===== src/rtl/uart_tx_fifo.sv =====
// 8N1 UART transmitter fed by a byte FIFO; define UART_TX_PARITY_EN for an 8E1 frame.
// One clock domain, synchronous active-high reset.
module uart_tx_fifo #(
    parameter int CLK_FREQ = 50_000_000,
    parameter int UART_BPS = 115200,
    parameter int FIFO_AW  = 4
) (
    input  logic               sys_clk,
    input  logic               sys_rst,
    input  logic               wr_en,
    input  logic [7:0]         wr_data,
    output logic               full,
    output logic [FIFO_AW:0]   fifo_cnt,
    output logic               ovf,
    output logic               busy,
    output logic               uart_txd
);

    localparam int BAUD_DIV = CLK_FREQ / UART_BPS;
    localparam int DEPTH    = 1 << FIFO_AW;
    localparam int BW       = $clog2(BAUD_DIV);

`ifdef UART_TX_PARITY_EN
    typedef enum logic [2:0] {S_IDLE, S_START, S_DATA, S_PARITY, S_STOP} state_t;
    logic parity_bit;
`else
    typedef enum logic [2:0] {S_IDLE, S_START, S_DATA, S_STOP} state_t;
`endif

    state_t             state;
    logic [7:0]         mem [DEPTH];
    logic [FIFO_AW-1:0] wr_ptr;
    logic [FIFO_AW-1:0] rd_ptr;
    logic [BW-1:0]      baud_cnt;
    logic [2:0]         bit_cnt;
    logic [7:0]         shift;
    logic               push;
    logic               pop;
    logic               baud_end;

    assign full     = (fifo_cnt == (FIFO_AW+1)'(DEPTH));
    assign push     = wr_en && !full;
    assign pop      = (state == S_IDLE) && (fifo_cnt != '0);
    assign baud_end = (baud_cnt == BW'(BAUD_DIV - 1));

    // NOTE: the byte store has no reset; only pointers and count define which entries are valid.
    always_ff @(posedge sys_clk) begin
        if (push)
            mem[wr_ptr] <= wr_data;
    end

    // NOTE: all state uses non-blocking assignments so every register samples pre-edge values.
    always_ff @(posedge sys_clk) begin
        if (sys_rst) begin
            wr_ptr     <= '0;
            rd_ptr     <= '0;
            fifo_cnt   <= '0;
            ovf        <= 1'b0;
            state      <= S_IDLE;
            baud_cnt   <= '0;
            bit_cnt    <= '0;
            shift      <= '0;
            busy       <= 1'b0;
            uart_txd   <= 1'b1;
`ifdef UART_TX_PARITY_EN
            parity_bit <= 1'b0;
`endif
        end else begin
            // full is taken from the pre-edge count, so a same-cycle pop cannot rescue the write.
            ovf <= wr_en && full;
            if (push)
                wr_ptr <= wr_ptr + 1'b1;
            if (pop)
                rd_ptr <= rd_ptr + 1'b1;
            case ({push, pop})
                2'b10:   fifo_cnt <= fifo_cnt + 1'b1;
                2'b01:   fifo_cnt <= fifo_cnt - 1'b1;
                default: fifo_cnt <= fifo_cnt;
            endcase

            busy <= (state != S_IDLE);
            if (state == S_IDLE || baud_end)
                baud_cnt <= '0;
            else
                baud_cnt <= baud_cnt + 1'b1;

            // uart_txd is registered from the current state, so the line trails the FSM by one cycle.
            case (state)
                S_IDLE: begin
                    uart_txd <= 1'b1;
                    if (pop) begin
                        shift      <= mem[rd_ptr];
`ifdef UART_TX_PARITY_EN
                        parity_bit <= ^mem[rd_ptr];
`endif
                        bit_cnt    <= '0;
                        state      <= S_START;
                    end
                end
                S_START: begin
                    uart_txd <= 1'b0;
                    if (baud_end)
                        state <= S_DATA;
                end
                S_DATA: begin
                    uart_txd <= shift[0];
                    if (baud_end) begin
                        shift   <= {1'b0, shift[7:1]};
                        bit_cnt <= bit_cnt + 1'b1;
                        if (bit_cnt == 3'd7)
`ifdef UART_TX_PARITY_EN
                            state <= S_PARITY;
`else
                            state <= S_STOP;
`endif
                    end
                end
`ifdef UART_TX_PARITY_EN
                S_PARITY: begin
                    uart_txd <= parity_bit;
                    if (baud_end)
                        state <= S_STOP;
                end
`endif
                S_STOP: begin
                    uart_txd <= 1'b1;
                    if (baud_end)
                        state <= S_IDLE;
                end
                default: begin
                    uart_txd <= 1'b1;
                    state    <= S_IDLE;
                end
            endcase
        end
    end

endmodule


===== config.mk =====
export PLATFORM = asap7
export DESIGN_NAME = uart_tx_fifo
export DESIGN_NICKNAME = d
export VERILOG_FILES = /design/src/rtl/uart_tx_fifo.sv
export SDC_FILE = /design/constraint.sdc
export NUM_CORES = 1
export LEC_CHECK = 0
export ABC_AREA = 1
export BUFFER_PORTS_ARGS = -buffer_cell BUFx2_ASAP7_75t_R
export CAP_MARGIN = 20
export CORE_MARGIN = 2
export CORE_UTILIZATION = 32
export CORNER = WC
export DETAILED_ROUTE_END_ITERATION = 8
export PLACE_DENSITY = 0.57
export SYNTH_ARGS = -nofsm -noshare
export SYNTH_HDL_FRONTEND = slang
export SYNTH_SLANG_ARGS = --single-unit

===== constraint.sdc =====
# times in ps, capacitances in fF
create_clock -name sys_clk -period 670 [get_ports sys_clk]
set_input_delay 100.5 -clock sys_clk [delete_from_list [all_inputs] [get_ports sys_clk]]
set_output_delay 100.5 -clock sys_clk [all_outputs]
set_load 0.5 [all_outputs]

After elaboration in Yosys (flattened, before gate mapping)
Memories as Yosys holds them, arrays and structs flattened. A register that Yosys moved wholly into a read port is not among the register bits.
Index checks and enable logic that the tools add are counted.
{ "op_classes": {"n_addsub": 6, "eq_ne": 13, "n_mux": 18, "n_reduce_logical": 13} }
{ "op_table": {"columns": ["operator", "n"], "rows": [
  ["two-way mux 3 bit", 7],
  ["two-way mux 8 bit", 2],
  ["one-hot mux 8 bit (2 select lines)", 1],
  ["one-hot mux 3 bit (4 select lines)", 1],
  ["inequality test 2 bit (second input constant)", 5],
  ["one-hot mux 5 bit (2 select lines)", 1],
  ["adder 9 x 1 -> 9 bit (second input constant)", 1],
  ["== test 9 bit (second input constant)", 1],
  ["adder 4 x 1 -> 4 bit (second input constant)", 2],
  ["two-way mux 4 bit", 2],
  ["== test 3 x 2 -> 1 bit (second input constant)", 2],
  ["one-hot mux 3 bit (2 select lines)", 1],
  ["adder 5 x 1 -> 5 bit (second input constant)", 1],
  ["== test 5 bit (second input constant)", 1],
  ["AND reduction 5 bit", 1],
  ["nonzero test 5 bit", 1],
  ["subtractor 5 x 1 -> 5 bit (second input constant)", 1],
  ["nonzero test 2 bit", 2],
  ["adder 3 x 1 -> 3 bit (second input constant)", 1],
  ["== test 3 x 1 -> 1 bit (second input constant)", 1],
  ["== test 3 bit (second input constant)", 1],
  ["logical AND 1 bit", 3],
  ["zero test 3 bit", 1],
  ["AND reduction 3 bit", 1],
  ["other kinds (8)", 9]
]} }
{ "totals": {"reg_bits": 39, "mem_bits_rw": 128, "inputBits": 11, "out_inout_bits": 9, "word_cells": 61, "mem_count": 1} }
{ "memory_table": {"columns": ["memory", "depth", "width", "rd", "rd_clocked_by_memory_dff", "wr", "line_no", "source"], "rows": [
  ["mem", 16, 8, 1, 1, 1, "31", "logic [7:0] mem [DEPTH];"]
]} }

Depth between registers and ports, before layout
Gate-level depths: netlist of the first run.
{ "depth": {"word_depth": 5, "mapped_depth": 14, "mapped_depth_nobuf": 13} }

Worst setup path after synthesis of the first run
OpenSTA, ideal clock, no wires.
{ "synth_timing": {"kind": "register -> register", "startpoint": "reg fifo_cnt[0]", "endpoint": "reg fifo_cnt[3]", "setup_ps": 29.9, "arrival_time_ps": 544.4, "t_required_ps": 640.1, "path_slack_ps": 95.8, "path_stages_with_launch": 15, "n_path_buf": 1, "period_less_slack_ps": 574.2, "cell_sequence": "DFFHQNx1 -> NAND2x2 -> NOR2x2 -> AOI21x1 -> BUFx6f -> INVx3 -> NAND2x1 -> INVx1 -> FAx1 -> INVx1 -> FAx1 -> XOR2x2 -> AND3x1 -> AOI21x1 -> AOI21x1"} }
{ "synth_via": {"elab_chain_len": 5, "elab_cells_between_ends": 11, "classes_between": "add/sub (2); eq/ne (3); mux (1); reduce/logical (5)"} }
{ "synth_rtl": {"columns": ["element", "line_no", "source"], "rows": [
  ["start: declaration", "13", "output logic [FIFO_AW:0] fifo_cnt,"],
  ["start signal: assignment", "76", "2'b10: fifo_cnt <= fifo_cnt + 1'b1;"],
  ["start signal: assignment", "77", "2'b01: fifo_cnt <= fifo_cnt - 1'b1;"],
  ["start signal: assignment", "78", "default: fifo_cnt <= fifo_cnt;"],
  ["== test 5 bit", "41", "assign full = (fifo_cnt == (FIFO_AW+1)'(DEPTH));"],
  ["zero test 1 bit", "42", "assign push = wr_en && !full;"],
  ["logical AND 1 bit", "42", null],
  ["== test 2 x 1 -> 1 bit or == test 2 bit (tied branches)", "75", "case ({push, pop})"],
  ["one-hot mux 5 bit (2 select lines) or nonzero test 2 bit (tied branches)", null, null]
]} }
Parallel ways exist; a longest one is shown, timed or not.
A chain may end at the register's enable or synchronous reset.

Final worst setup path of the first run
{ "layout_timing": {"startpoint": "reg state[0]", "endpoint": "reg fifo_cnt[3]"} }
{ "layout_via": {"elab_chain_len": 4, "elab_cells_between_ends": 6, "classes_between": "eq/ne (2); mux (1); reduce/logical (3)"} }
{ "layout_rtl": {"columns": ["element", "line_no", "source"], "rows": [
  ["start: declaration", "30", "state_t state;"],
  ["start signal: assignment", "59", "state <= S_IDLE;"],
  ["start signal: assignment", "97", "state <= S_START;"],
  ["start signal: assignment", "103", "state <= S_DATA;"],
  ["zero test 3 bit (*)", "43", "assign pop = (state == S_IDLE) && (fifo_cnt != '0);"],
  ["logical AND 1 bit (*)", "43", null],
  ["== test 2 x 1 -> 1 bit or == test 2 bit (tied branches)", "75", null],
  ["one-hot mux 5 bit (2 select lines) or nonzero test 2 bit (tied branches)", null, null]
]} }
Mark *: on every way between the ends. The rest lies on a longest branch, timed or not.

==> results of run 1 <==
==> cell type report <==
cell class | instances | area [um^2] | share of cell area (%)
Multi-Input combinational cell | 653 | 65.7 | 49.4
Sequential cell | 170 | 49.6 | 37.3
Clock buffer | 23 | 5.29 | 3.98
Tap cell | 144 | 4.20 | 3.15
Inverter | 92 | 4.13 | 3.10
Timing Repair Buffer | 32 | 2.52 | 1.90
Clock inverter | 9 | 1.62 | 1.22
==> synthesized netlist by cell type (all sizes together) (2+ instances only) <==
| library cell | number | area (um^2) |
|---|---|---|
| DFFHQN | 170 | 49.6 |
| NOR2 | 161 | 14.8 |
| AO21 | 125 | 11.0 |
| OAI21 | 103 | 12.0 |
| INV | 92 | 4.08 |
| NAND2 | 67 | 6.21 |
| AOI21 | 62 | 7.23 |
| BUF | 57 | 5.69 |
| AND2 | 52 | 4.55 |
| AND3 | 23 | 2.01 |
| OR2 | 17 | 1.49 |
| AOI211 | 15 | 2.62 |
| OA21 | 8 | 0.816 |
| OR3 | 7 | 0.612 |
| NAND3 | 4 | 0.773 |
| XOR2 | 4 | 0.642 |
| FA | 2 | 0.408 |
| NOR3 | 2 | 0.321 |
==> report_power, final <==
part / leakage (nW) / switching (mW) / total [mW] / internal, mW
combinational: 925 / 0.208 / 0.362 / 0.153
clock: 129 / 0.0997 / 0.239 / 0.140
sequential: 521 / 0.0330 / 0.357 / 0.324
==> registers in the layout, summed over array words and instances (netlist names), named ones only <==
name,cells
fifo_cnt,5
baud_cnt,9
rd_ptr,4
shift,8
state,2
busy,1
ovf,1
bit_cnt,3
mem,128
uart_txd,1
wr_ptr,4
==> kinds of logic after synthesis <==
group           after synthesis
compound gates              313
flops                       170
simple gates                333
xor+xnor                      5
fa+ha+maj                     2
buf+inv                     149
==> critical path, cell delays in order, from the launching register on <==
cell	delay (ps)
DFFHQNx1	128
NAND2x1	43
AOI21x1	34
NAND2x1	24
INVx1	41
FAx1	39
INVx1	37
FAx1	36
XOR2x2	61
AND3x1	41
AOI21x1	18
AOI21x1	20
==> final timing paths <==
path	to	slack (ps)	cells past startpoint
min	ovf$_SDFF_PP0_	23	3
max reg2reg	fifo_cnt[3]$_SDFFE_PP0P_	118	11
min reg2reg	mem[15][2]$_DFFE_PP_	83	1
max	fifo_cnt[3]$_SDFFE_PP0P_	118	11
==> layout by cell type, fill, tap and decap left out, types with 7 or more instances in the layout <==
cell and instances:
AND3x1 23, OR3x1 7, NAND2x1 61, OR2x2 17, OA21x2 8, NOR2x1 148
INVx1 87, BUFx2 29, AOI21x1 62, OAI21x1 103, DFFHQNx1 168, BUFx10 19
AO21x1 119, NOR2x2 13, AND2x2 52, AOI211x1 15
==> through the flow <==
stage | hold WS, ps | utilization, % | worst slack, ps | instance area [um^2] | cells
finish | 23.3 | 34.7 | 118 | 133 | 1123
CTS | 17.1 | 34.7 | 115 | 133 | 1123
global route | 12.6 | 34.7 | 88.0 | 133 | 1123
global placement | 82.4 | 32.9 | 125 | 126 | 1090
detailed placement | 83.2 | 32.9 | 117 | 126 | 1090
floorplan | 79.2 | - | 95.8 | 125 | 972
==> routing by layer <==
| layer | GRT usage, % | vias to the layer above | part of all wire (%) |
|---|---|---|---|
| M7 | 0 | - | 0 |
| M6 | 0 | 0 | 0 |
| M5 | 1.65 | 0 | 2.3 |
| M4 | 1.10 | 39 | 4.0 |
| M3 | 10.6 | 210 | 50 |
| M2 | 12.0 | 4202 | 44 |
| M1 | - | 3125 | - |
==> impl_results.md, run 1 <==
* Routed Wire Length at 2360 um
* Num Clock Sinks at 170
* Async SR Flop Fraction at 0%
* WL M4 at 95 um
* Clock Latency Late Sink at 130 ps
* Critical path launch point type: flip-flop
* Sum of routed wire segments on M2 at 1040 um
* Hold WC Path Type: in2reg
* Synth Area per Inst at 0.129 um^2
* Post-Syn Instances at 972
* First-pass GRT wire length at 3690 um
* Fmax at 1810 MHz
* GR Overflow Total at 0
* Final setup vio count at 0
* Routed vias at 7576
* Clock slew at reported path FFs at 27 ps
* Setup tns final at 0 ps
* Critical path capture point type: flip-flop
* DR WL M3 at 1170 um
* CTS buffer count at 17
* Leakage at 1580 nW
* H-tree Lvls at 4
* Layout overhead on the synthesized area at 6.42%
* Top_reg_cell synth: DFFHQNx1
* Synth Warn # at 1
* Ant. Diodes at 0
* Yosys reg bits at 170
* Final nets at 979
* Top Ports at 20
* Clock tree buffer depth at 2
* Fillers at 1790
* Relative slew slack at 16.5%
* Worst ir drop on vdd at 0.00267 V
* Post-cts repair resize count at 0
* Vias/cell at 6.75
* XOR/XNOR share of the synthesized area at 0.641%
* Input/output buffers at 19
* Vias in the first global route at 6946
* GRT Overall Usage at 5.23%
* Largest net degree at the start of global routing at 96
* WL/cell at 2.10 um
* Die Area at 565 um^2
* Core ar. at 383 um^2
* Setup Crit Path Kind: reg2reg
* Share of cells above drive strength 1 at 18.3%
* Starting density of the core at 32.6%
* GP Congestion at 0.527
* Distinct cell type count after synthesis at 29
* Worst-Margin Slew at 267 ps
* Rows at 72
* Drt initial violations at 65
* CTS hold repair buffers at 1
* Reg2reg start: state[0]$_SDFFE_PP0P_
* Status: completed
* Post-CTS setup buffers at 0
* Worst Clk Skew at 8.88 ps
* Worst EP arrival at 651 ps
* Syn nets at 985
* Final hold vios at 0
* RSZ-0062 raised after global routing: false
* Hold Path Origin: wr_en
* Max-cap violation count at 0
* Crit share post-route at 82.4%
* CTS tree: done
* Sequential fraction of the synthesis area at 39.6%
* Crit path from: state[0]$_SDFFE_PP0P_
* Worst Path Required at 769 ps
* DIE WIDTH at 23.8 um
* Number of remaining DRC errors at 0
* Total power divided by cell area at 7210 mW/mm^2
* Fraction of the mapped netlist area in compound gates at 27.0%
* Hpwl dp at 1610 um
* Cell Area, Synth at 125 um^2
* Die height at 23.8 um
* Simple-Gate Fraction of Synth Area at 24.6%
* DRT Pass-1 Iters at 4
* Root Driver: BUFx4
* Tmin final at 552 ps
* Final Max Tran Viols at 0
* Post-synthesis adder-cell area fraction at 0.326%
* Routed Antenna Nets at 0
* Total power at 0.959 mW
* Largest family of logic cells by synthesized area: compound AO/OA/AOI/OAI gates
* CP Max Fanout at 10
No activity file was read; power rests on OpenSTA's default activity.
==> run 2, diff against run 1 <==
--- a/config.mk
+++ b/config.mk
@@ -5,7 +5,7 @@
 export SDC_FILE = /design/constraint.sdc
 export NUM_CORES = 1
 export LEC_CHECK = 0
-export ABC_AREA = 1
+export ABC_AREA = 0
 export BUFFER_PORTS_ARGS = -buffer_cell BUFx2_ASAP7_75t_R
 export CAP_MARGIN = 20
 export CORE_MARGIN = 2
==> constraint.sdc (replaced) <==
# times in ps, capacitances in fF
create_clock -name sys_clk -period 515 [get_ports sys_clk]
set_input_delay 77.25 -clock sys_clk [delete_from_list [all_inputs] [get_ports sys_clk]]
set_output_delay 77.25 -clock sys_clk [all_outputs]
set_load 0.5 [all_outputs]
==> impl_results.md, run 2 <==
* Drt initial violations at 210 (+220%)
* Post-cts repair resize count at 0 (unchanged)
* Tmin final at 478 ps (-73.7 ps)
* Top_reg_cell synth: DFFHQNx1
* Total power divided by cell area at 8940 mW/mm^2 (+24%)
* CTS hold repair buffers at 4 (+3)
* Post-Syn Instances at 911 (-6.3%)
* Largest regs: mem: 128 flops, baud_cnt: 9 flops, shift: 8 flops
* Root Driver: BUFx4
* Crit path buffers/inverters at 2 (unchanged)
* Number of remaining DRC errors at 0 (unchanged)
* Clock slew at reported path FFs at 29 ps (+2 ps)
* GRT M3 Usage at 10.1% (-0.46 points)
* Async SR Flop Fraction at 0% (unchanged)
* Commonest non-fill, non-tap cells in the layout: DFFHQNx1, AO21x1, NOR2x1
* Synth cell count leaders: DFFHQNx1, AO21x1, NOR2x1, NAND2x1, INVx1
* Crit share post-route at 92.9% (+10 points)
* Vias in the first global route at 6731 (-3.1%)
* Vias/cell at 7.04 (+4.4%)
* Worst-Margin Slew at 219 ps (-48.0 ps)
* Rows at 70 (-2.8%)
* Crit-path slowest cell: DFFHQNx1
* Setup Crit Path Kind: reg2reg
* CTS tree: done
* DRT Pass-1 Iters at 4 (unchanged)
* Final setup vio count at 0 (unchanged)
* Setup tns final at 0 ps (unchanged)
* Worst Path Required at 634 ps (-135 ps)
* Final Max Tran Viols at 0 (unchanged)
* CTS buffer count at 17 (unchanged)
* Clock tree buffer depth at 2 (unchanged)
* Area contributors post-synth: DFFHQNx1, AO21x1, NOR2x1, NAND2x1, OA211x2
* Top Ports at 20 (unchanged)
* Core ar. at 363 um^2 (-5.2%)
* Most common cell after layout, fill and taps aside: DFFHQNx1
* CP Max Fanout at 4 (-6)
* Total power at 1.13 mW (+18%)
* GP Congestion at 0.549 (+4.2%)
* Clock Latency Late Sink at 128 ps (-2 ps)
* GRT Overall Usage at 5.31% (+0.086 points)
* Max-cap violation count at 0 (unchanged)
* Largest net degree at the start of global routing at 32 (-67%)
* Synth Warn # at 1 (unchanged)
* Relative slew slack at 31.5% (+15 points)
* Top cell family by delay on the critical path: simple AND/OR/NAND/NOR gates
* Flop-to-flop setup slack at 37 ps (-81 ps)
* GR Overflow Total at 0 (unchanged)
* RSZ-0062 raised after global routing: false
* Hold WC Path Type: in2reg
* Routed Wire Length at 2360 um (about the same)
* WL/cell at 2.21 um (+5.3%)
* First-pass GRT wire length at 3620 um (-2.0%)
* Fmax at 2090 MHz (+15%)
* Layout overhead on the synthesized area at 6.25%
* Critical path, cell by cell: AND4x1 > AOI21x1 > AND2x2 > FAx1 > INVx1 > FAx1 > INVx1 > OR3x1 > AND4x1 > AO21x2
* Post-CTS setup buffers at 0 (unchanged)
* Final nets at 926 (-5.4%)
* Worst Clk Skew at 8.69 ps (-0.187 ps)
* Routed vias at 7506 (-0.92%)
* H-tree Lvls at 4 (unchanged)
* Max reg flops at 128 (unchanged)
* Hpwl dp at 1560 um (-3.2%)
* Worst EP arrival at 597 ps (-54 ps)
* Worst ir drop on vdd at 0.00345 V (+29%)
* Synth Area per Inst at 0.131 um^2 (+1.9%)
* M4 usage at 1.37% (+0.27 points)
* Starting density of the core at 32.9% (+0.23 points)
* Die height at 23.3 um (-1.9%)
* Sequential fraction of the synthesis area at 41.5% (+1.9 points)
* Ant. Diodes at 0 (unchanged)
* Routed Antenna Nets at 0 (unchanged)
* DIE WIDTH at 23.3 um (-1.9%)
* Input/output buffers at 19 (unchanged)
* Num Clock Sinks at 170 (unchanged)
* Largest area contributor in the netlist: DFFHQNx1
* Count leader, synth: DFFHQNx1
* Distinct cell type count after synthesis at 34 (+17%)
* Worst hold slack at 19.8 ps (-3.54 ps)
* Final hold vios at 0 (unchanged)
* Gr busiest metal: M2
* Cell Area, Synth at 119 um^2 (-4.5%)
* Critical path capture point type: flip-flop
* Leakage at 1510 nW (-4.3%)
* Status: completed
* Yosys reg bits at 170 (unchanged)
* Post-synth top area share at 41.5% (+1.9 points)
* M2 Track Usage GR at 13.0% (+1.0 points)
* Share of cells above drive strength 1 at 26.7% (+8.4 points)
* Slowest stage delay, CP at 81 ps (-47 ps)
* Utilization after layout at 34.9% (+0.19 points)
* Die Area at 544 um^2 (-3.8%)
* Critical path launch point type: flip-flop
* Syn nets at 924 (-6.2%)
* Most flop-heavy register: mem
==> run 2: changes by cell type in the layout (fill, tap and decap cells not counted), moves of 16 or more <==
cell	delta
AO21x1	+33
AOI21x1	-58
BUFx2	+20
INVx1	-16
NOR2x1	-42
OA211x2	+54
OA21x2	+19
OAI21x1	-98
OR3x1	+30
==> run 2: path summary, 6_finish.rpt <==
kind | from | end | cells past startpoint
worst min-delay path | wr_data[7] | mem[1][7]$_DFFE_PP_ | 2
worst min register to register | mem[13][1]$_DFFE_PP_ | mem[13][1]$_DFFE_PP_ | 2
worst max register to register | fifo_cnt[2]$_SDFFE_PP0P_ | fifo_cnt[3]$_SDFFE_PP0P_ | 10
worst max-delay path | fifo_cnt[2]$_SDFFE_PP0P_ | fifo_cnt[3]$_SDFFE_PP0P_ | 10
==> run 2: worst register-to-register path, stage by stage, from the launching register on <==
cell      delay, ps
DFFHQNx1         81
AND4x1           68
AOI21x1          24
AND2x2           43
FAx1             40
INVx1            33
FAx1             44
INVx1            21
OR3x1            50
AND4x1           30
AO21x2           37
==> run 2: per-layer routing <==
metal	up-vias	part of all wire [%]	wire (um)
M6	0	0	0
M4	22	5.6	133
M3	267	47	1110
M2	4145	46	1080
M5	0	1.5	36
M7	-	0	0
M1	3072	-	-
==> run 2: area by class of cell <==
class,count,area (um^2)
Multi-Input combinational cell,589,58.3
Clock inverter,9,1.69
Tap cell,140,4.08
Clock buffer,23,5.03
Fill cell,1677,236
Timing Repair Buffer,62,4.91
Sequential cell,170,49.6
Inverter,73,3.22
==> run 2: stage by stage <==
step                setup slack, ps  cells  instance area [um^2]
global placement               39.4   1030                   120
floorplan                      3.25    911                   119
global route                   9.12   1066                   127
CTS                            33.0   1066                   127
detailed placement             36.0   1030                   120
finish                         36.6   1066                   127
==> run 2: cells by family (layout without fill, tap and decap cells) <==
family                   count (synthesis)  count (layout)  synth area share, %
AO/OA/AOI/OAI                          267             267                 23.2
XOR/XNOR                                 9               9                 1.21
adder cells (fa/ha/maj)                  2               2                0.342
buffers and inverters                  152             167                 9.63
flip-flops                             170             170                 41.5
AND/OR/NAND/NOR                        311             311                 24.1
==> run 2: report_power, final <==
part | internal (mW) | switching, mW
registers | 0.416 | 0.0424
clock network | 0.173 | 0.129
logic | 0.198 | 0.175
total | 0.786 | 0.346
==> run 3, diff against run 2 <==
--- a/config.mk
+++ b/config.mk
@@ -8,11 +8,13 @@
 export ABC_AREA = 0
 export BUFFER_PORTS_ARGS = -buffer_cell BUFx2_ASAP7_75t_R
 export CAP_MARGIN = 20
+export CELL_PAD_IN_SITES_DETAIL_PLACEMENT = 0
+export CELL_PAD_IN_SITES_GLOBAL_PLACEMENT = 1
 export CORE_MARGIN = 2
 export CORE_UTILIZATION = 32
 export CORNER = WC
 export DETAILED_ROUTE_END_ITERATION = 8
-export PLACE_DENSITY = 0.57
+export PLACE_DENSITY = 0.65
 export SYNTH_ARGS = -nofsm -noshare
 export SYNTH_HDL_FRONTEND = slang
 export SYNTH_SLANG_ARGS = --single-unit
==> constraint.sdc (replaced) <==
# times in ps, capacitances in fF
create_clock -name sys_clk -period 450 [get_ports sys_clk]
set_input_delay 67.5 -clock sys_clk [delete_from_list [all_inputs] [get_ports sys_clk]]
set_output_delay 67.5 -clock sys_clk [all_outputs]
set_load 0.5 [all_outputs]
==> impl_results.md, run 3 (synthesized netlist as in run 2, its figures left out) <==
* Violated checks: setup timing
* Rows at 70 (unchanged)
* Clock share of power at 23.8% (-2.8 points)
* Final nets at 949 (+2.5%)
* Net switching power at 0.399 mW (+15%)
* Worst Clk Skew at 10.9 ps (+2.26 ps)
* Vias in the first global route at 6800 (+1.0%)
* GRT Overall Usage at 5.32% (+0.013 points)
* Worst Path Required at 573 ps (-61 ps)
* Final Max Tran Viols at 0 (unchanged)
* Starting density of the core at 32.9% (unchanged)
* Gr busiest metal: M2
* Critical path, cell by cell: AND4x2 > AOI21x1 > AND2x4 > FAx1 > INVx1 > FAx1 > INVx1 > OR3x1 > AND4x1 > AO21x2
* Register area at 49.6 um^2 (unchanged)
* Commonest non-fill, non-tap cells in the layout: DFFHQNx1, AO21x1, NOR2x1
* Top cell family by delay on the critical path: simple AND/OR/NAND/NOR gates
* Fillers at 1700 (+1.4%)
* GR Overflow Total at 0 (unchanged)
* Core ar. at 363 um^2 (unchanged)
* Share of cells above drive strength 1 at 28.8% (+2.1 points)
* GRT M3 Usage at 9.91% (-0.22 points)
* Crit path buffers/inverters at 2 (unchanged)
* WL/cell at 2.16 um (-2.2%)
* Input/output buffers at 19 (unchanged)
* Worst ir drop on vdd at 0.00281 V (-18%)
* Relative slew slack at 53.0% (+21 points)
* Leakage at 1580 nW (+4.9%)
* Routed Wire Length at 2360 um (about the same)
* Max reg flops at 128 (unchanged)
* Ant. Diodes at 0 (unchanged)
* First-pass GRT wire length at 3660 um (+1.3%)
* Max-cap violation count at 0 (unchanged)
* Tmin final at 461 ps (-17.6 ps)
* Sequential share of power at 40.8% (+0.4 points)
* Clock tree buffer depth at 2 (unchanged)
* Final setup vio count at 1 (+1)
* Final hold vios at 0 (unchanged)
* M4 usage at 1.37% (unchanged)
* GP Congestion at 0.551 (+0.29%)
* Worst-Margin Slew at 150 ps (-68.7 ps)
* CP Max Fanout at 4 (unchanged)
* Slowest stage delay, CP at 81 ps (about the same)
* Drt initial violations at 162 (-23%)
* Hold WC Path Type: in2reg
* Die Area at 544 um^2 (unchanged)
* Most flop-heavy register: mem
* Hpwl dp at 1590 um (+1.8%)
* Post-Place Cells at 1048 (+1.7%)
* H-tree Lvls at 4 (unchanged)
* Status: complete, but fails checks
* Top Ports at 20 (unchanged)
* Total power divided by cell area at 9880 mW/mm^2 (+11%)
* Vias/cell at 6.97 (-0.99%)
* CTS tree: done
* Area of the multi-input gates at 58.5 um^2 (+0.17%)
* Final non-filler cell total at 1089 (+2.2%)
* Routed vias at 7592 (+1.1%)
* Layout overhead on the synthesized area at 8.19%
* Most common cell after layout, fill and taps aside: DFFHQNx1
* Num Clock Sinks at 170 (unchanged)
* Crit share post-route at 102% (+9.5 points)
* Number of remaining DRC errors at 0 (unchanged)
* Largest net degree at the start of global routing at 32 (unchanged)
* DRT Pass-1 Iters at 4 (unchanged)
* DIE WIDTH at 23.3 um (unchanged)
* Comb power frac at 35.5% (+2.6 points)
* CTS buffer count at 17 (unchanged)
* Pint at 0.877 mW (+12%)
* Largest regs: mem: 128 flops, baud_cnt: 9 flops, shift: 8 flops
* Critical path capture point type: flip-flop
* Clock slew at reported path FFs at 31 ps (+2 ps)
* Clock Latency Late Sink at 129 ps (about the same)
* Crit-path slowest cell: DFFHQNx1
* Total power at 1.28 mW (+13%)
* Fmax at 2170 MHz (+3.8%)
* Root Driver: BUFx4
* Setup Crit Path Kind: reg2reg
* M2 Track Usage GR at 13.6% (+0.53 points)
* Worst setup margin at -10.8 ps (-47.4 ps)
* Critical path launch point type: flip-flop
* Worst EP arrival at 584 ps (-13 ps)
* Die height at 23.3 um (unchanged)
* Routed Antenna Nets at 0 (unchanged)
* Switching part of the total at 31.2% (+0.67 points)
* RSZ-0062 raised after global routing: true
-- run 3: cell count changes in the layout (fill, tap and decap cells not counted), moves of 3 or more --
cell / previous run / this run
INVx3: 0 / 5
BUFx6f: 3 / 20
BUFx3: 12 / 5
BUFx2: 49 / 57
INVx6: 4 / 1
-- run 3: routing by layer --
| metal | wire (um) | vias to the layer above | share of wire (%) |
|---|---|---|---|
| M4 | 136 | 21 | 5.8 |
| M3 | 1080 | 253 | 46 |
| M1 | - | 3118 | - |
| M6 | 0 | 0 | 0 |
| M2 | 1110 | 4200 | 47 |
| M5 | 27 | 0 | 1.1 |
| M7 | 0 | - | 0 |
-- run 3: final cells by class --
type,count,area share [%]
Timing Repair Buffer,85,6.08
Multi-Input combinational cell,589,45.2
Clock buffer,19,3.04
Inverter,73,2.49
Sequential cell,170,38.4
Clock inverter,13,1.60
Tap cell,140,3.16
-- run 3: power by group through the flow --
stage	Clock [mW]	Combinational [mW]	Sequential [mW]
4_1_cts	0.309	0.456	0.521
3_3_place_gp	0	0.452	0.533
5_1_grt	0.319	0.479	0.525
6_report	0.303	0.453	0.521
2_1_floorplan	0	0.400	0.531
3_5_place_dp	0	0.452	0.533
-- run 3: what timing repair did --
action                                  in CTS  in global routing
setup buffers                                0                  5
hold buffers                                 4                  0
pin swaps                                    0                  3
endpoints found under the setup margin       9                 41
endpoints found under the hold margin        3                  0
resized for setup                            2                  2
-- run 3: through the flow --
step	setup WS (ps)	util, %	hold slack [ps]	TNS, ps	area, um^2
3_5_place_dp	-17.9	33.7	95.7	-17.9	122
2_1_floorplan	-54.1	-	58.8	-120	119
5_1_grt	-30.2	35.6	5.29	-30.2	129
3_3_place_gp	-11.3	33.7	95.6	-11.3	122
4_1_cts	-11.1	35.4	8.34	-11.1	129
6_report	-10.8	35.6	12.1	-10.8	129
-- run 3: final timing paths --
check                                               from                       end  slack, ps  cells after the start
worst max-delay path            fifo_cnt[2]$_SDFFE_PP0P_  fifo_cnt[3]$_SDFFE_PP0P_        -11                     10
worst min-delay path                          wr_data[4]      mem[12][4]$_DFFE_PP_         12                      2
worst max register to register  fifo_cnt[2]$_SDFFE_PP0P_  fifo_cnt[3]$_SDFFE_PP0P_        -11                     10
worst min register to register       mem[7][3]$_DFFE_PP_       mem[7][3]$_DFFE_PP_         97                      2
-- run 3: worst reg2reg max path, stage by stage, from the launching register on --
cell      delay (ps)
DFFHQNx1          81
AND4x2            66
AOI21x1           24
AND2x4            34
FAx1              36
INVx1             34
FAx1              45
INVx1             22
OR3x1             50
AND4x1            30
AO21x2            37
